**src/rtl/rf_spill_fill_pkg.sv**
```systemverilog
// Shared types for the register-file spill/fill engine.
// Holds the FSM state encoding, op codes and default widths shared with the rf.
package rf_spill_fill_pkg;

    typedef enum logic [2:0] {
        IDLE,
        SPILL,
        FILL,
        FILL_LAST,
        DONE
    } sf_state_t;

    localparam logic OP_SPILL = 1'b0;
    localparam logic OP_FILL  = 1'b1;

    localparam int SF_NREGS = 8;
    localparam int SF_DW    = 8;
    localparam int SF_AW    = 3;
    localparam int SF_MAW   = 8;

endpackage

```
**src/rtl/rf_spill_fill_if.sv**
```systemverilog
// Bus bundle between the spill/fill engine, the register file and data memory.
// slave: engine side (drives rf/mem ports, busy/done); master: CPU/rf/mem side.
interface rf_spill_fill_if #(
    parameter int DW  = 8,
    parameter int AW  = 3,
    parameter int MAW = 8
);
    logic           start;
    logic           op;
    logic [MAW-1:0] base_addr;
    logic           busy;
    logic           done;
    logic [AW-1:0]  rf_ptr_a;
    logic           rf_we;
    logic [DW-1:0]  rf_di;
    logic [DW-1:0]  rf_do_a;
    logic [MAW-1:0] mem_addr;
    logic           mem_we;
    logic [DW-1:0]  mem_wdata;
    logic [DW-1:0]  mem_rdata;

    modport slave (
        input  start, op, base_addr, rf_do_a, mem_rdata,
        output busy, done, rf_ptr_a, rf_we, rf_di,
        output mem_addr, mem_we, mem_wdata
    );

    modport master (
        output start, op, base_addr, rf_do_a, mem_rdata,
        input  busy, done, rf_ptr_a, rf_we, rf_di,
        input  mem_addr, mem_we, mem_wdata
    );
endinterface

```
**src/rtl/rf_spill_fill.sv**
```systemverilog
// Bulk save/restore engine: SPILL copies rf[0..NREGS-1] to mem[base+i], FILL copies back.
// Ports: clk, rst_n (async active-low), bus (rf_spill_fill_if.slave).
module rf_spill_fill
    import rf_spill_fill_pkg::*;
#(
    parameter int NREGS = SF_NREGS,
    parameter int DW    = SF_DW,
    parameter int AW    = SF_AW,
    parameter int MAW   = SF_MAW
) (
    input  logic          clk,
    input  logic          rst_n,
    rf_spill_fill_if.slave bus
);

    localparam logic [AW-1:0] LAST = AW'(NREGS - 1);

    sf_state_t      state_q, state_d;
    logic [AW-1:0]  cnt_q, cnt_d;
    logic           op_q, op_d;
    logic [MAW-1:0] base_q, base_d;
    logic           busy_q, busy_d;
    logic           done_q, done_d;
    logic           rf_we_q, rf_we_d;
    logic           mem_we_q, mem_we_d;
    logic [AW-1:0]  rf_ptr_q, rf_ptr_d;
    logic [MAW-1:0] mem_addr_q, mem_addr_d;

    always_comb begin
        state_d = state_q;
        cnt_d   = cnt_q;
        op_d    = op_q;
        base_d  = base_q;
        unique case (state_q)
            IDLE: begin
                if (bus.start) begin
                    op_d    = bus.op;
                    base_d  = bus.base_addr;
                    cnt_d   = '0;
                    state_d = (bus.op == OP_FILL) ? FILL : SPILL;
                end
            end
            SPILL: begin
                cnt_d = cnt_q + 1'b1;
                if (cnt_q == LAST) state_d = DONE;
            end
            FILL: begin
                cnt_d = cnt_q + 1'b1;
                if (cnt_q == LAST) state_d = FILL_LAST;
            end
            FILL_LAST: state_d = DONE;
            DONE:      state_d = IDLE;
            default:   state_d = IDLE;
        endcase

        // Outputs are registered: decode them from the next state/count.
        busy_d     = (state_d != IDLE);
        done_d     = (state_d == DONE);
        rf_we_d    = 1'b0;
        mem_we_d   = 1'b0;
        rf_ptr_d   = '0;
        mem_addr_d = '0;
        unique case (state_d)
            SPILL: begin
                rf_ptr_d   = cnt_d;
                mem_addr_d = base_d + MAW'(cnt_d);
                mem_we_d   = 1'b1;
            end
            FILL: begin
                mem_addr_d = base_d + MAW'(cnt_d);
                // Read data lags the address by one cycle, so rf writes trail by one.
                if (cnt_d != '0) begin
                    rf_we_d  = 1'b1;
                    rf_ptr_d = cnt_d - 1'b1;
                end
            end
            FILL_LAST: begin
                rf_we_d  = 1'b1;
                rf_ptr_d = LAST;
            end
            default: begin
                rf_we_d = 1'b0;
            end
        endcase
    end

    always_ff @(posedge clk or negedge rst_n) begin
        if (!rst_n) begin
            state_q    <= IDLE;
            cnt_q      <= '0;
            op_q       <= OP_SPILL;
            base_q     <= '0;
            busy_q     <= 1'b0;
            done_q     <= 1'b0;
            rf_we_q    <= 1'b0;
            mem_we_q   <= 1'b0;
            rf_ptr_q   <= '0;
            mem_addr_q <= '0;
        end else begin
            state_q    <= state_d;
            cnt_q      <= cnt_d;
            op_q       <= op_d;
            base_q     <= base_d;
            busy_q     <= busy_d;
            done_q     <= done_d;
            rf_we_q    <= rf_we_d;
            mem_we_q   <= mem_we_d;
            rf_ptr_q   <= rf_ptr_d;
            mem_addr_q <= mem_addr_d;
        end
    end

    assign bus.busy      = busy_q;
    assign bus.done      = done_q;
    assign bus.rf_we     = rf_we_q;
    assign bus.mem_we    = mem_we_q;
    assign bus.rf_ptr_a  = rf_ptr_q;
    assign bus.mem_addr  = mem_addr_q;
    // Data paths pass straight through; gated to zero when not transferring.
    assign bus.mem_wdata = mem_we_q ? bus.rf_do_a : '0;
    assign bus.rf_di     = rf_we_q ? bus.mem_rdata : '0;

endmodule

```
**src/flat_wrapper.sv**
```systemverilog
// flat-port wrapper written by rule: the top's interface ports become plain ports
module rf_spill_fill_flat import rf_spill_fill_pkg::*;
#(
    parameter int NREGS = SF_NREGS,
    parameter int DW    = SF_DW,
    parameter int AW    = SF_AW,
    parameter int MAW   = SF_MAW
)
  (clk, rst_n, bus_start, bus_op, bus_base_addr, bus_rf_do_a, bus_mem_rdata, bus_busy, bus_done, bus_rf_ptr_a, bus_rf_we, bus_rf_di, bus_mem_addr, bus_mem_we, bus_mem_wdata);
  rf_spill_fill_if #(.DW(DW), .AW(AW), .MAW(MAW)) bus_i ();
  input  logic clk;
  input  logic rst_n;
  input wire logic [$bits(bus_i.start)-1:0] bus_start;
  input wire logic [$bits(bus_i.op)-1:0] bus_op;
  input wire logic [$bits(bus_i.base_addr)-1:0] bus_base_addr;
  input wire logic [$bits(bus_i.rf_do_a)-1:0] bus_rf_do_a;
  input wire logic [$bits(bus_i.mem_rdata)-1:0] bus_mem_rdata;
  output wire logic [$bits(bus_i.busy)-1:0] bus_busy;
  output wire logic [$bits(bus_i.done)-1:0] bus_done;
  output wire logic [$bits(bus_i.rf_ptr_a)-1:0] bus_rf_ptr_a;
  output wire logic [$bits(bus_i.rf_we)-1:0] bus_rf_we;
  output wire logic [$bits(bus_i.rf_di)-1:0] bus_rf_di;
  output wire logic [$bits(bus_i.mem_addr)-1:0] bus_mem_addr;
  output wire logic [$bits(bus_i.mem_we)-1:0] bus_mem_we;
  output wire logic [$bits(bus_i.mem_wdata)-1:0] bus_mem_wdata;
  assign bus_i.start = bus_start;
  assign bus_i.op = bus_op;
  assign bus_i.base_addr = bus_base_addr;
  assign bus_i.rf_do_a = bus_rf_do_a;
  assign bus_i.mem_rdata = bus_mem_rdata;
  assign bus_busy = bus_i.busy;
  assign bus_done = bus_i.done;
  assign bus_rf_ptr_a = bus_i.rf_ptr_a;
  assign bus_rf_we = bus_i.rf_we;
  assign bus_rf_di = bus_i.rf_di;
  assign bus_mem_addr = bus_i.mem_addr;
  assign bus_mem_we = bus_i.mem_we;
  assign bus_mem_wdata = bus_i.mem_wdata;
  rf_spill_fill #(.NREGS(NREGS), .DW(DW), .AW(AW), .MAW(MAW)) u_core (.clk(clk), .rst_n(rst_n), .bus(bus_i));
endmodule
```
**config.mk**
```make
export PLATFORM = asap7
export DESIGN_NAME = rf_spill_fill_flat
export DESIGN_NICKNAME = d
export VERILOG_FILES = /design/src/rtl/rf_spill_fill_pkg.sv /design/src/rtl/rf_spill_fill_if.sv /design/src/rtl/rf_spill_fill.sv /design/src/flat_wrapper.sv
export SDC_FILE = /design/constraint.sdc
export NUM_CORES = 1
export LEC_CHECK = 0
export ABC_CLOCK_PERIOD_IN_PS = 1080
export BUFFER_PORTS_ARGS = -buffer_cell BUFx2_ASAP7_75t_R
export CAP_MARGIN = 20
export CELL_PAD_IN_SITES_DETAIL_PLACEMENT = 0
export CELL_PAD_IN_SITES_GLOBAL_PLACEMENT = 1
export CORE_UTILIZATION = 44
export CORNER = WC
export DETAILED_ROUTE_END_ITERATION = 12
export PLACE_DENSITY = 0.95
export SYNTH_ARGS = -nofsm -noshare
export SYNTH_HDL_FRONTEND = slang
export SYNTH_SLANG_ARGS = --single-unit
export TNS_END_PERCENT = 50
```
**constraint.sdc**
```tcl
# times in ps, capacitances in fF
create_clock -name clk -period 1080 [get_ports clk]
set_clock_uncertainty 20 [all_clocks]
set_input_delay 216 -clock clk [delete_from_list [all_inputs] [get_ports clk]]
set_output_delay 216 -clock clk [all_outputs]
set_load 5 [all_outputs]
```
**asap7_excerpts/config.mk**
```make
# From asap7/config.mk (excerpt)
# A value set with ?= is a default, which the design's own settings replace.
export DONT_USE_CELLS          = *x1p*_ASAP7* *xp*_ASAP7*
export DONT_USE_CELLS          += SDF* ICG*
export IO_PLACER_H             ?= M4
export IO_PLACER_V             ?= M5
export MIN_ROUTING_LAYER       ?= M2
export MIN_CLK_ROUTING_LAYER   ?= M4
export MAX_ROUTING_LAYER       ?= M7
```
**asap7_excerpts/tech.lef**
```lef
# From asap7/lef/asap7_tech_1x_201209.lef (excerpt)
LAYER M1
  TYPE ROUTING ;
  DIRECTION VERTICAL ;
  PITCH 0.036 ;
  WIDTH 0.018 ;
END M1
LAYER M2
  TYPE ROUTING ;
  DIRECTION HORIZONTAL ;
  WIDTH 0.018 ;
  PITCH 0.045 0.036 ;
END M2
LAYER M3
  TYPE ROUTING ;
  DIRECTION VERTICAL ;
  PITCH 0.036 ;
  WIDTH 0.018 ;
END M3
LAYER M4
  TYPE ROUTING ;
  DIRECTION HORIZONTAL ;
  PITCH 0.048 ;
  WIDTH 0.024 ;
END M4
LAYER M5
  TYPE ROUTING ;
  DIRECTION VERTICAL ;
  PITCH 0.048 ;
  WIDTH 0.024 ;
END M5
LAYER M6
  TYPE ROUTING ;
  DIRECTION HORIZONTAL ;
  PITCH 0.064 ;
  WIDTH 0.032 ;
END M6
LAYER M7
  TYPE ROUTING ;
  DIRECTION VERTICAL ;
  PITCH 0.064 ;
  WIDTH 0.032 ;
  TYPE ROUTING ;
  DIRECTION VERTICAL ;
END M7
# From asap7/lef/asap7sc7p5t_28_R_1x_220121a.lef (excerpt)
SITE asap7sc7p5t
  CLASS CORE ;
  SIZE 0.054 BY 0.270 ;
END asap7sc7p5t
```
**asap7_excerpts/setRC.tcl**
```tcl
# From asap7/setRC.tcl (excerpt)
# Resistance in kohm and capacitance in fF, per um of wire. Final timing uses extracted values instead.
set_layer_rc -layer M2 -resistance 4.62311E-02 -capacitance 1.84542E-01
set_layer_rc -layer M3 -resistance 3.63251E-02 -capacitance 1.53955E-01
set_layer_rc -layer M4 -resistance 2.03083E-02 -capacitance 1.89434E-01
set_layer_rc -layer M5 -resistance 1.93005E-02 -capacitance 1.71593E-01
set_layer_rc -layer M6 -resistance 1.18619E-02 -capacitance 1.76146E-01
set_layer_rc -layer M7 -resistance 1.25311E-02 -capacitance 1.47030E-01
set_wire_rc -signal -resistance 3.23151E-02 -capacitance 1.73323E-01
set_wire_rc -clock -resistance 5.13971E-02 -capacitance 1.44549E-01
```
**asap7_excerpts/cells.lib**
```liberty
/* An excerpt, not the whole library; the values are those that the flow read. Cells: for some kinds
   of gate, the type with the most total area after synthesis (run 1). It also covers part of the
   worst setup path after synthesis (run 1). Delay tables are given for some arcs of that path, cut
   to the rows and columns near its slews and loads. Of an arc's conditions, only those that set its
   delay on the path are kept. Further tables are examples, with their first few index points only.
   All files have the units and conditions of the first. Everything else is left out. */
/* asap7/lib/NLDM/asap7sc7p5t_AO_RVT_SS_nldm_211120.lib.gz */
library (asap7sc7p5t_AO_RVT_SS_nldm_211120) {
  delay_model : table_lookup;
  capacitive_load_unit (1,ff);
  leakage_power_unit : "1pW";
  time_unit : "1ps";
  voltage_unit : "1V";
  input_threshold_pct_fall : 50;
  input_threshold_pct_rise : 50;
  nom_temperature : 100;
  nom_voltage : 0.63;
  output_threshold_pct_fall : 50;
  output_threshold_pct_rise : 50;
  slew_lower_threshold_pct_fall : 10;
  slew_lower_threshold_pct_rise : 10;
  slew_upper_threshold_pct_fall : 90;
  slew_upper_threshold_pct_rise : 90;
  operating_conditions (PVT_0P63V_100C) {
    process : 1;
    temperature : 100;
    voltage : 0.63;
  }
  cell (AO21x1_ASAP7_75t_R) {
    area : 0.08748;
    leakage_power () {
      value : 1595.57;
    }
    pin (Y) {
      direction : output;
      function : "(A1 * A2) + (B)";
      max_capacitance : 46.08;
    }
    pin (A1) {
      direction : input;
      capacitance : 0.514506;
    }
    pin (A2) {
      direction : input;
      capacitance : 0.528252;
    }
    pin (B) {
      direction : input;
      capacitance : 0.529141;
    }
  }
}
/* asap7/lib/NLDM/asap7sc7p5t_INVBUF_RVT_SS_nldm_220122.lib.gz */
library (asap7sc7p5t_INVBUF_RVT_SS_nldm_211120) {
  lu_table_template (delay_template_7x7_x1) {
    variable_1 : input_net_transition;
    variable_2 : total_output_net_capacitance;
  }
  cell (BUFx6f_ASAP7_75t_R) {
    area : 0.1458;
    pin (Y) {
      direction : output;
      function : "A";
      max_capacitance : 184.32;
      timing () {
        related_pin : "A";
        timing_sense : positive_unate;
        timing_type : combinational;
        cell_rise (delay_template_7x7_x1) {
          index_1 ("40, 80");
          index_2 ("5.76, 11.52, 23.04");
          values ( \
            "36.4116, 43.1712, 55.8653", \
            "45.89, 52.7456, 65.4894" \
          );
        }
      }
    }
    pin (A) {
      direction : input;
      capacitance : 1.11924;
    }
  }
  cell (INVx1_ASAP7_75t_R) {
    area : 0.04374;
    leakage_power () {
      value : 707.158;
    }
    pin (Y) {
      direction : output;
      function : "!A";
      max_capacitance : 46.08;
    }
    pin (A) {
      direction : input;
      capacitance : 0.578766;
    }
  }
}
/* asap7/lib/NLDM/asap7sc7p5t_SEQ_RVT_SS_nldm_220123.lib */
library (asap7sc7p5t_SEQ_RVT_SS_nldm_220123) {
  power_lut_template (passive_power_template_7x1) {
    variable_1 : input_transition_time;
  }
  cell (DFFASRHQNx1_ASAP7_75t_R) {
    area : 0.37908;
    leakage_power () {
      value : 4004.39;
    }
    pin (QN) {
      direction : output;
      function : "IQN";
      max_capacitance : 46.08;
    }
    pin (CLK) {
      direction : input;
      capacitance : 0.433982;
      internal_power () {
        when : "(!D * !RESETN * !SETN * !QN)";
        rise_power (passive_power_template_7x1) {
          index_1 ("5, 10, 20");
          values ( \
            "0.212268, 0.210696, 0.208206" \
          );
        }
      }
    }
    pin (D) {
      direction : input;
      capacitance : 0.527811;
    }
    pin (RESETN) {
      direction : input;
      capacitance : 0.704025;
    }
    pin (SETN) {
      direction : input;
      capacitance : 1.02641;
    }
    ff (IQN,IQNN) {
      clear : "!SETN";
      clocked_on : "CLK";
      next_state : "!D";
      preset : "!RESETN";
    }
  }
}
/* asap7/lib/NLDM/asap7sc7p5t_SIMPLE_RVT_SS_nldm_211120.lib.gz */
library (asap7sc7p5t_SIMPLE_RVT_SS_nldm_211120) {
  lu_table_template (delay_template_7x7_x1) {
    variable_1 : input_net_transition;
    variable_2 : total_output_net_capacitance;
  }
  power_lut_template (power_template_7x7_x1) {
    variable_1 : input_transition_time;
    variable_2 : total_output_net_capacitance;
  }
  cell (AND2x2_ASAP7_75t_R) {
    area : 0.08748;
    leakage_power () {
      value : 2258.46;
    }
    pin (Y) {
      direction : output;
      function : "(A * B)";
      max_capacitance : 92.16;
      internal_power () {
        related_pin : "B";
        rise_power (power_template_7x7_x1) {
          index_1 ("5, 10, 20");
          index_2 ("1.44, 2.88, 5.76");
          values ( \
            "0.138848, 0.144898, 0.150271", \
            "0.13715, 0.142799, 0.148319", \
            "0.133599, 0.138831, 0.144043" \
          );
        }
      }
    }
    pin (A) {
      direction : input;
      capacitance : 0.447496;
    }
    pin (B) {
      direction : input;
      capacitance : 0.490388;
    }
  }
  cell (MAJx2_ASAP7_75t_R) {
    area : 0.13122;
    pin (Y) {
      direction : output;
      function : "(A * B) + (A * C) + (B * C)";
      max_capacitance : 92.16;
      timing () {
        related_pin : "A";
        timing_sense : positive_unate;
        timing_type : combinational;
        when : "(B * !C)";
        cell_fall (delay_template_7x7_x1) {
          index_1 ("40, 80, 160");
          index_2 ("1.44, 2.88");
          values ( \
            "49.4732, 54.8446", \
            "60.3541, 65.933", \
            "75.2081, 81.106" \
          );
        }
      }
    }
    pin (A) {
      direction : input;
      capacitance : 0.55588;
    }
    pin (B) {
      direction : input;
      capacitance : 1.04623;
    }
    pin (C) {
      direction : input;
      capacitance : 0.882621;
    }
  }
  cell (NOR2x1_ASAP7_75t_R) {
    area : 0.08748;
    pin (Y) {
      direction : output;
      function : "(!A * !B)";
      max_capacitance : 46.08;
      timing () {
        related_pin : "B";
        timing_sense : negative_unate;
        timing_type : combinational;
        cell_fall (delay_template_7x7_x1) {
          index_1 ("20, 40");
          index_2 ("0.72, 1.44");
          values ( \
            "15.4593, 19.281", \
            "20.5977, 25.8017" \
          );
        }
      }
    }
    pin (A) {
      direction : input;
      capacitance : 0.940205;
    }
    pin (B) {
      direction : input;
      capacitance : 0.955654;
    }
  }
  cell (OR4x1_ASAP7_75t_R) {
    area : 0.10206;
    pin (Y) {
      direction : output;
      function : "(A) + (B) + (C) + (D)";
      max_capacitance : 46.08;
      timing () {
        related_pin : "D";
        timing_sense : positive_unate;
        timing_type : combinational;
        cell_fall (delay_template_7x7_x1) {
          index_1 ("10, 20, 40");
          index_2 ("0.72, 1.44, 2.88");
          values ( \
            "57.9101, 64.2198, 74.318", \
            "59.705, 66.0229, 76.118", \
            "62.8918, 69.2171, 79.3043" \
          );
        }
      }
    }
    pin (A) {
      direction : input;
      capacitance : 0.553988;
    }
    pin (B) {
      direction : input;
      capacitance : 0.50988;
    }
    pin (C) {
      direction : input;
      capacitance : 0.505853;
    }
    pin (D) {
      direction : input;
      capacitance : 0.524946;
    }
  }
}
```
=== Cells and area after synthesis (run 1), for the excerpt's cell types ===
{| class="wikitable"
|+ Cells by type
! cell type !! count !! area (um^2)
|-
| DFFASRHQNx1 || 28 || 10.614
|-
| AND2x2 || 26 || 2.274
|-
| INVx1 || 32 || 1.400
|-
| AO21x1 || 10 || 0.875
|-
| BUFx6f || 4 || 0.583
|-
| NOR2x1 || 5 || 0.437
|-
| OR4x1 || 4 || 0.408
|-
| MAJx2 || 3 || 0.394
|-
| types not in the excerpt (29) || 88 || 9.594
|-
| total || 200 || 26.579
|}

=== Worst setup path after synthesis (run 1), arc by arc ===
Ideal clock, no wire load.

* Kind: input-to-reg
* Arrival at the input port: 216.0 ps

{| class="wikitable"
|+ Arc by arc
! cell type !! pins !! edges !! input transition (ps) !! load (fF) !! cell delay (ps)
|-
| AND4x2 || D->Y || rise->rise || 0.0 || 3.42 || 60.6
|-
| BUFx6f || A->Y || rise->rise || 40.5 || 7.31 || 38.3
|-
| NOR2x1 || B->Y || rise->fall || 24.1 || 0.52 || 15.4
|-
| OR4x1 || D->Y || fall->fall || 17.4 || 1.99 || 69.4
|-
| INVx2 || A->Y || fall->rise || 35.4 || 2.27 || 21.8
|-
| FAx1 || CI->CON || rise->fall || 25.5 || 1.46 || 33.4
|-
| MAJx2 || A->Y || fall->fall || 58.8 || 1.38 || 54.4
|-
| OR3x1 || C->Y || fall->fall || 19.8 || 0.88 || 47.5
|-
| AOI21x1 || A2->Y || fall->rise || 20.5 || 0.53 || 17.6
|}

* Arrival time: 574.5 ps
* Data required time: 1023.3 ps
* Slack: 448.8 ps

==> flow_summary_export.csv, run 1 <==
group,metric,value,unit
outcome,status,"completed",
worst_setup_path,r2r_cells,8,
logic_synthesis,async_flop_share,100,%
power,leakage,325,nW
worst_setup_path,rrSetupSlack,445,ps
global_routing,first_global_vias,1719,
worst_setup_path,path_class,"register to register",
cts,clock_sinks,28,
die,rows,28,
logic_synthesis,ys_warn_count,1,
timing,slew-limit-headroom,41.8,%
global_routing,grt_pass1_wl,782,um
cts,cts_tree,"built",
timing,min_period,635,ps
hold_path,min-delay-path-class,"register to register",
timing,layout_worst_path_cycle_share,58.8,%
timing,hold_ws,97.8,ps
cts,cts_hold_buffers,0,
placed_design,place.gp.congestion,0.515,
worst_setup_path,cp_max_fo,15,
route,drtAntennaViolNets,0,
final_layout,final_cell_count_no_fill,335,
logic_synthesis,yosysSeqAreaShare,39.9,%
timing,setup_violations,0,
power,power.density,6040,nW/um^2
final_layout,layout.nets,309,
timing,slew_viol_final,0,
route,dr.pass1.iters,2,
route,routed_wl,491,um
die,die_h,9.77,um
worst_setup_path,crit_path_start_kind,"register",
cts,clock_path_buffers,2,
cts,cts_made_buffers,3,
global_routing,grt_max_degree,29,
final_layout,drive_gt1_share,44.1,%
route,vias,1933,
logic_synthesis,yosys_register_bits,28,
logic_synthesis,yosys.cell_types.count,37,
logic_synthesis,yosys-top-cells-count,"32 x INVx1, 28 x DFFASRHQNx1, 26 x AND2x2, 10 x AND4x1, 10 x AO21x1",
cts,htreeDepth,1,
logic_synthesis,netlist_area,26.6,um^2
die,initial_utilization,45.5,%
route,routed_via_density,5.77,
cts,cts_setup_buffers,0,
hold_path,hold-path-endpoint,"u_core.base_q[7]",
timing,grt_setup_unrepaired,"no",
run,max-cap-violations,0,
die,core_area,58.4,um^2
timing,worst_pin_slew,186,ps
cts,clk_pin_slew,72,ps
cts,clockRootBuffer,"BUFx2",
die,die_area,95.5,um^2
worst_setup_path,r2r_end,"u_core.bus.mem_addr[2]",
final_layout,area_growth,24.0,%
logic_synthesis,yosys.area.top_type,"DFFASRHQNx1",
power,ir_drop,1730,uV
timing,max_freq,1570,MHz
hold_path,hold_depth,2,
worst_setup_path,timing.rr.start,"u_core.state_q[0]",
route,drt_iter0_drc,39,
worst_setup_path,worstPathArrival,668,ps
hold_path,worstHoldStart,"u_core.base_q[7]",
timing,final-hold-violation-count,0,
placed_design,port_buffers,58,
logic_synthesis,synthMostInstantiatedCell,"INVx1",
placed_design,dpl.cell_count,331,
logic_synthesis,synth_area_per_cell,0.133,um^2
logic_synthesis,synth_ff_type,"DFFASRHQNx1",
worst_setup_path,crit_path_end_kind,"register",
route,wire_per_inst,1.47,um
cts,clk_latency,78,ps
global_routing,gr-usage-all-layers,6.17,%
final_layout,diodes,0,
cts,ctsResizeCount,0,
logic_synthesis,synthTopCellsByArea,"DFFASRHQNx1 40%, AND2x2 8.6%, INVx1 5.3%, AND4x1 3.8%, AO21x1 3.3%",
route,drc,0,
die,io-pin-count,59,
timing,finalSetupTns,0,ps
logic_synthesis,synth_top_area_share,39.9,%
worst_setup_path,required,1112,ps
logic_synthesis,synth_cells,200,
die,fp.dieW,9.77,um
global_routing,grt_remaining_overflow,0,
placed_design,dpl.hpwl,390,um
## worst max path at each step
stage | from | endpoint | slack, ps | cells after the start
after detailed placement | bus_start | u_core.bus.mem_addr[2] | 385 | 9
after floorplan | bus_start | u_core.bus.mem_addr[6] | 449 | 9
after global routing | u_core.state_q[0] | u_core.bus.mem_addr[2] | 432 | 8
after global placement | bus_start | u_core.bus.mem_addr[2] | 392 | 9
final | u_core.state_q[0] | u_core.bus.mem_addr[2] | 445 | 8
after CTS | u_core.state_q[0] | u_core.bus.mem_addr[2] | 451 | 8
## state kept, by name, indices dropped and copies added, names as in the netlist
signal	cells
u_core.cnt_q	3
u_core.bus.mem_addr	8
u_core.bus.rf_we	1
u_core.bus.done	1
u_core.state_q	2
u_core.bus.mem_we	1
u_core.bus.busy	1
u_core.base_q	8
u_core.bus.rf_ptr_a	3
## layout make-up
type | count | area (um^2)
fill | 346 | 25.4
multi-input combinational | 122 | 13.0
sequential | 28 | 10.6
timing repair buffer | 58 | 4.23
inverter | 39 | 1.87
tap | 56 | 1.63
tie | 28 | 1.22
clock buffer | 4 | 0.394
## cells by family after synthesis
logic type	after synthesis	share of synthesized area, %
flip-flops	28	39.9
XOR/XNOR	6	3.68
AO/OA/AOI/OAI	31	14.4
other	1	0.165
buffers and inverters	49	11.0
AND/OR/NAND/NOR	81	28.6
adder cells (fa/ha/maj)	4	2.25
## critical path, stage by stage, from the launching register on
cell and delay (ps):
DFFASRHQNx1 163, AND4x2 118, AND2x2 49, AO21x1 30
INVx1 32, FAx1 52, XNOR2x2 70, XNOR2x2 43
AND2x2 28
## per-layer routing
metal	track usage, %	wire length, um	vias up
M1	-	-	781
M6	0	0	0
M2	14.8	199	995
M5	3.06	27	0
M7	0	0	-
M3	11.2	221	126
M4	1.38	44	31
## through the flow
stage	util (%)	total power [mW]	setup slack [ps]	area, um^2
2_1_floorplan	-	0.173	449	27.8
3_3_place_gp	55.8	0.187	392	32.6
3_5_place_dp	55.8	0.188	385	32.6
4_1_cts	56.4	0.200	451	33.0
5_1_grt	56.4	0.206	432	33.0
6_report	56.4	0.199	445	33.0
## where the power goes
| group | internal (mW) | switching (mW) | leakage, nW |
|---|---|---|---|
| Sequential | 0.0409 | 0.00899 | 65.8 |
| Combinational | 0.0634 | 0.0738 | 253 |
| Clock | 0.00470 | 0.00690 | 6.13 |
| Total | 0.109 | 0.0897 | 325 |
## cell usage in the layout, fill, tap and decap left out, types with 3 or more instances in the layout
master / n
AND2x2: 26
AND3x1: 9
AND4x1: 10
AND5x1: 3
AO21x1: 10
BUFx2: 61
DFFASRHQNx1: 28
INVx1: 32
INVx2: 4
MAJx2: 3
NAND2x1: 5
NOR2x1: 5
OA21x2: 4
OA31x2: 3
OAI21x1: 5
OR2x2: 7
OR3x1: 7
OR4x1: 4
TIEHIx1: 28
XNOR2x2: 3
Power figures use the tool's default switching activity.
==> inputs of run 2 (changes only) <==
Settings changed: ABC_AREA set to 1, ABC_CLOCK_PERIOD_IN_PS 1080 to 565, CORE_UTILIZATION 44 to 37, PLACE_DENSITY 0.95 to 0.88.
Clock period 1080 ps to 565 ps, I/O delays scaled along.
==> flow_summary_export.csv, run 2 <==
group,metric,value,unit
outcome,status,"completed",
logic_synthesis,synth_comb_area_leader,"simple AND/OR/NAND/NOR gates",
logic_synthesis,yosys_register_bits,28,
global_routing,grt_max_degree,29,
logic_synthesis,synthMostInstantiatedCell,"INVx1",
timing,setup_slack,24.1,ps
final_layout,fin_area,33.4,um^2
logic_synthesis,synth-compound-area-share,17.4,%
logic_synthesis,synth_xor_area_share,1.26,%
timing,min_period,541,ps
final_layout,area_growth,31.6,%
cts,clock_path_buffers,2,
logic_synthesis,synth_area_per_cell,0.134,um^2
final_layout,layout_commonest_cell,"BUFx2",
worst_setup_path,slowest_stage,"DFFASRHQNx1",
worst_setup_path,path_class,"register to register",
route,drc,0,
final_layout,layout_common_cells,"70 x BUFx2, 35 x INVx1, 28 x DFFASRHQNx1, 28 x TIEHIx1, 19 x AND2x2",
logic_synthesis,ys_warn_count,1,
placed_design,place.gp.congestion,0.524,
route,dr.pass1.iters,2,
final_layout,diodes,0,
route,drt_iter0_drc,34,
timing,worst_pin_slew,183,ps
worst_setup_path,critPathBufInv,2,
die,io-pin-count,59,
logic_synthesis,yosys.area.top_type,"DFFASRHQNx1",
logic_synthesis,netlist_area,25.4,um^2
timing,setup_violations,0,
worst_setup_path,path_cells,"BUFx6f > NAND3x1 > NAND2x2 > NAND2x1 > OAI21x1 > BUFx2 > OAI22x1 > OAI21x1 > AO21x1 > NOR2x2",
final_layout,drive_gt1_share,40.4,%
die,core_area,66.5,um^2
timing,slew_viol_final,0,
global_routing,grt_pass1_wl,788,um
placed_design,dpl.hpwl,403,um
timing,grt_setup_unrepaired,"no",
power,power,0.359,mW
hold_path,min-delay-path-class,"primary input to async pin",
global_routing,grt_remaining_overflow,0,
route,routed_via_density,5.26,
worst_setup_path,rrSetupSlack,24,ps
worst_setup_path,r2r_cells,10,
logic_synthesis,yosysSeqAreaShare,41.8,%
power,ir_drop,2600,uV
power,leakage,328,nW
worst_setup_path,crit_path_max_incr_delay,117,ps
die,die_h,10.3,um
cts,clk_latency,74,ps
cts,cts_tree,"built",
die,fp.dieW,10.3,um
worst_setup_path,worstPathArrival,574,ps
timing,final-hold-violation-count,0,
die,die_area,106,um^2
run,max-cap-violations,0,
placed_design,place_ws,5.93,ps
final_layout,layout.nets,315,
worst_setup_path,crit_top_cell,"OAI21x1",
power,power.density,10700,nW/um^2
route,routed_wl,474,um
final_layout,nFillCells,371,
logic_synthesis,synthTopCellsByArea,"DFFASRHQNx1 42%, OAI21x1 6.9%, AND2x2 6.5%, NAND2x1 6.2%, INVx1 6.0%",
worst_setup_path,cpLargestDelayFamily,"compound AO/OA/AOI/OAI gates",
worst_setup_path,crit_path_start_kind,"register",
route,drtAntennaViolNets,0,
worst_setup_path,required,598,ps
worst_setup_path,cp_max_fo,5,
logic_synthesis,async_flop_share,100,%
die,initial_utilization,38.2,%
global_routing,first_global_vias,1691,
worst_setup_path,r2r_end,"u_core.bus.mem_addr[4]",
logic_synthesis,yosys.cell_types.count,28,
global_routing,gr-usage-all-layers,5.66,%
worst_setup_path,crit_path_end_kind,"register",
route,vias,1816,
timing,slew-limit-headroom,42.8,%
cts,htreeDepth,1,
route,wire_per_inst,1.37,um
logic_synthesis,synth_top_area_share,41.8,%
cts,clockRootBuffer,"BUFx2",
worst_setup_path,timing.rr.start,"u_core.bus.done",
placed_design,port_buffers,58,
placed_design,place_area,32.6,um^2
logic_synthesis,yosys-top-cells-count,"35 x INVx1, 28 x DFFASRHQNx1, 19 x AND2x2, 18 x NAND2x1, 15 x OAI21x1",
cts,clk_pin_slew,72,ps
die,rows,30,
timing,finalSetupTns,0,ps
timing,layout_worst_path_cycle_share,95.7,%
cts,clock_sinks,28,
logic_synthesis,synth_ff_type,"DFFASRHQNx1",
logic_synthesis,synthAdderAreaFrac,0.803,%
timing,max_freq,1850,MHz
logic_synthesis,synth_cells,190,
cts,cts_made_buffers,3,
logic_synthesis,yosys.area_share.simple,29.5,%
run 2: worst max path at each step:
| stage | startpoint | to | slack, ps | cells past startpoint |
|---|---|---|---|---|
| finish | u_core.bus.done | u_core.bus.mem_addr[4] | 24 | 10 |
| global route | u_core.bus.done | u_core.bus.mem_addr[2] | 0.6 | 9 |
| CTS | u_core.state_q[1] | u_core.bus.mem_addr[6] | 4 | 9 |
| detailed placement | u_core.bus.done | u_core.bus.mem_addr[6] | 6 | 9 |
| global placement | u_core.bus.done | u_core.bus.mem_addr[6] | 17 | 9 |
| floorplan | u_core.state_q[1] | u_core.bus.mem_addr[6] | 20 | 10 |
run 2: cell type report:
cell class / instances / area [um^2] / share of cell area [%]
Multi-Input combinational cell: 116 / 12.4 / 37.2
Sequential cell: 28 / 10.6 / 31.7
Timing Repair Buffer: 70 / 5.23 / 15.7
Inverter: 39 / 1.78 / 5.32
Tap cell: 60 / 1.75 / 5.23
Tie cell: 28 / 1.22 / 3.66
Clock buffer: 4 / 0.394 / 1.18
run 2: layer usage:
| layer | routed length, um | global-route usage (%) | vias to the layer above | part of all wire, % |
|---|---|---|---|---|
| M5 | 17 | 2.14 | 0 | 3.6 |
| M3 | 216 | 10.6 | 88 | 46 |
| M4 | 45 | 1.98 | 21 | 9.5 |
| M7 | 0 | 0 | - | 0 |
| M1 | - | - | 742 | - |
| M6 | 0 | 0 | 0 | 0 |
| M2 | 195 | 13.1 | 965 | 41 |
run 2: stage by stage:
step | hold WS [ps] | util (%) | instances
2_1_floorplan | 64.8 | - | 217
3_3_place_gp | 82.6 | 49.1 | 337
3_5_place_dp | 83.7 | 49.1 | 337
4_1_cts | 37.9 | 49.9 | 342
5_1_grt | 34.8 | 50.3 | 345
6_report | 35.2 | 50.3 | 345
run 2: logic make-up (layout without fill, tap and decap cells):
logic type / count (synthesis) / after routing
xor gates and xnor gates: 2 / 2
and+or+nand+nor: 72 / 72
AOI/OAI and AO/OA: 41 / 41
DFF: 28 / 28
adders and majority gates: 1 / 1
buffers and inverters: 45 / 113
other: 1 / 28
run 2: power breakdown:
part	internal (mW)	switching, mW
clock network	0.00898	0.0129
logic	0.0974	0.156
registers	0.0723	0.0106
total	0.179	0.180
run 2: timing repair:
action / 4_1_cts / 5_1_grt
endpoints found under the setup margin: 2 / 4
pin swaps: 0 / 1
setup buffers: 1 / 3
hold buffers: 0 / 0
resized for setup: 0 / 1
==> inputs of run 3 (changes only) <==
==> constraint.sdc (replaced) <==
# times in ps, capacitances in fF
create_clock -name clk -period 565 [get_ports clk]
set_clock_uncertainty 20 [all_clocks]
set_input_delay 56.5 -clock clk [delete_from_list [all_inputs] [get_ports clk]]
set_output_delay 56.5 -clock clk [all_outputs]
set_load 2 [all_outputs]
==> flow_summary_export.csv, run 3 (synthesis gave the netlist of run 2 again) <==
group,metric,value,unit
global_routing,grt_pass1_wl,822,um
global_routing,top_usage_layer,"M2",
die,io-pin-count,59,
route,drt_iter0_drc,29,
cts,clock_sinks,28,
die,rows,30,
power,p_int,0.183,mW
worst_setup_path,crit_path_end_kind,"register",
power,combPwrFrac,69.7,%
route,routed_wl,488,um
worst_setup_path,path_cells,"AND2x2 > NAND2x2 > BUFx6f > BUFx6f > NAND3x1 > AOI21x1 > FAx1 > OAI21x1 > AO21x1 > AND3x1",
timing,slew_viol_final,0,
global_routing,grtUsagem3,10.9,%
cts,cts_tree,"built",
timing,layout_worst_path_cycle_share,96.1,%
power,ir_drop,2200,uV
placed_design,place.gp.congestion,0.525,
placed_design,port_buffers,58,
timing,worst_pin_slew,190,ps
die,core_area,66.5,um^2
worst_setup_path,path_class,"register to register",
die,fp.dieW,10.3,um
timing,finalSetupTns,0,ps
final_layout,drive_gt1_share,42.9,%
route,vias,1881,
final_layout,fin_area,34.3,um^2
power,p_sw,0.164,mW
timing,min_period,543,ps
global_routing,first_global_vias,1754,
worst_setup_path,cp_max_fo,8,
route,dr.pass1.iters,2,
outcome,status,"completed",
worst_setup_path,required,600,ps
global_routing,grt_max_degree,29,
final_layout,layout.nets,326,
timing,slew-limit-headroom,40.8,%
global_routing,grt_remaining_overflow,0,
final_layout,diodes,0,
final_layout,layout_common_cells,"82 x BUFx2, 35 x INVx1, 28 x DFFASRHQNx1, 28 x TIEHIx1, 19 x AND2x2",
worst_setup_path,crit_top_cell,"BUFx6f",
cts,clk_latency,75,ps
cts,htreeDepth,1,
global_routing,gr-usage-m4,1.38,%
die,die_h,10.3,um
power,pwr-share-clk,6.4,%
route,routed_via_density,5.28,
worst_setup_path,crit_path_max_incr_delay,128,ps
worst_setup_path,worstPathArrival,578,ps
die,initial_utilization,38.2,%
placed_design,dpl.cell_count,338,
global_routing,gr-usage-all-layers,5.83,%
timing,setup_violations,0,
worst_setup_path,slowest_stage,"DFFASRHQNx1",
timing,final-hold-violation-count,0,
worst_setup_path,timing.rr.start,"u_core.state_q[1]",
timing,max_freq,1840,MHz
worst_setup_path,crit_path_start_kind,"register",
die,die_area,106,um^2
power,leakage,339,nW
run,max-cap-violations,0,
placed_design,dpl.hpwl,413,um
cts,clock_path_buffers,2,
route,drc,0,
final_layout,layout_commonest_cell,"BUFx2",
final_layout,nFillCells,404,
route,drtAntennaViolNets,0,
cts,clockRootBuffer,"BUFx2",
hold_path,min-delay-path-class,"primary input to async pin",
power,power.density,10100,nW/um^2
route,wire_per_inst,1.37,um
final_layout,final_cell_count_no_fill,356,
placed_design,place_area,32.8,um^2
power,p_seq_share,23.9,%
global_routing,grt_use_m2,14.1,%
cts,clk_pin_slew,75,ps
timing,grt_setup_unrepaired,"no",
cts,cts_made_buffers,3,
worst_setup_path,crit_path_start,"u_core.state_q[1]",
final_layout,area_growth,35.0,%
final_layout,fin_util,51.6,%
power,swShare,47.3,%
[run 3: changes by cell type in the layout (fill, tap and decap cells not counted), sizes merged]
cell	change
BUF	+11
[run 3: cell type report]
class / instances / area (um^2) / area share, %
Clock buffer: 4 / 0.394 / 1.15
Tie cell: 28 / 1.22 / 3.57
Inverter: 39 / 1.78 / 5.18
Tap cell: 60 / 1.75 / 5.10
Sequential cell: 28 / 10.6 / 30.9
Timing Repair Buffer: 81 / 6.05 / 17.6
Multi-Input combinational cell: 116 / 12.5 / 36.4
[run 3: path summary, 6_finish.rpt]
kind	cells past startpoint	endpoint	slack (ps)
worst max-delay path	10	u_core.bus.mem_addr[6]	22
worst min-delay path	2	u_core.bus.mem_addr[4]	2
worst max register to register	10	u_core.bus.mem_addr[6]	22
worst min register to register	2	u_core.base_q[6]	81
max in group asynchronous	2	u_core.bus.mem_we	473
min in group clk	4	u_core.base_q[7]	8
[run 3: power groups by stage]
stage	sequential (mW)	combinational [mW]	clock [mW]
final	0.0831	0.242	0.0222
after global routing	0.0846	0.255	0.0241
after CTS	0.0833	0.236	0.0227
after detailed placement	0.0848	0.234	0
after global placement	0.0846	0.232	0
after floorplan	0.0835	0.192	0
[run 3: worst max-delay path: cells and delay by family, from the launching register on]
family | cells | cell delay, ps
compound gates | 3 | 104
fa+ha+maj | 1 | 43
flops | 1 | 128
buf+inv | 2 | 73
simple gates | 4 | 154
[run 3: repair_timing]
item                                   4_1_cts  5_1_grt
gates resized for setup                      0        1
endpoints found under the hold margin       34        1
setup endpoints to repair                    0        4
hold buffers                                 7        1
setup buffers                                0        6
[run 3: stage by stage]
step           worst slack (ps)  power (mW)  hold WS, ps
2_1_floorplan              19.6       0.276         8.25
3_3_place_gp               31.8       0.317         78.8
3_5_place_dp               22.8       0.319         80.6
4_1_cts                    11.8       0.342         1.20
5_1_grt                    2.12       0.364         3.53
6_report                   22.0       0.347         1.61
[run 3: per-layer routing]
metal | share of wire [%] | wire length, um | vias up
M1 | - | - | 764
M2 | 42 | 205 | 996
M3 | 46 | 223 | 103
M4 | 8.8 | 43 | 18
M5 | 3.3 | 16 | 0
M6 | 0 | 0 | 0
M7 | 0 | 0 | -
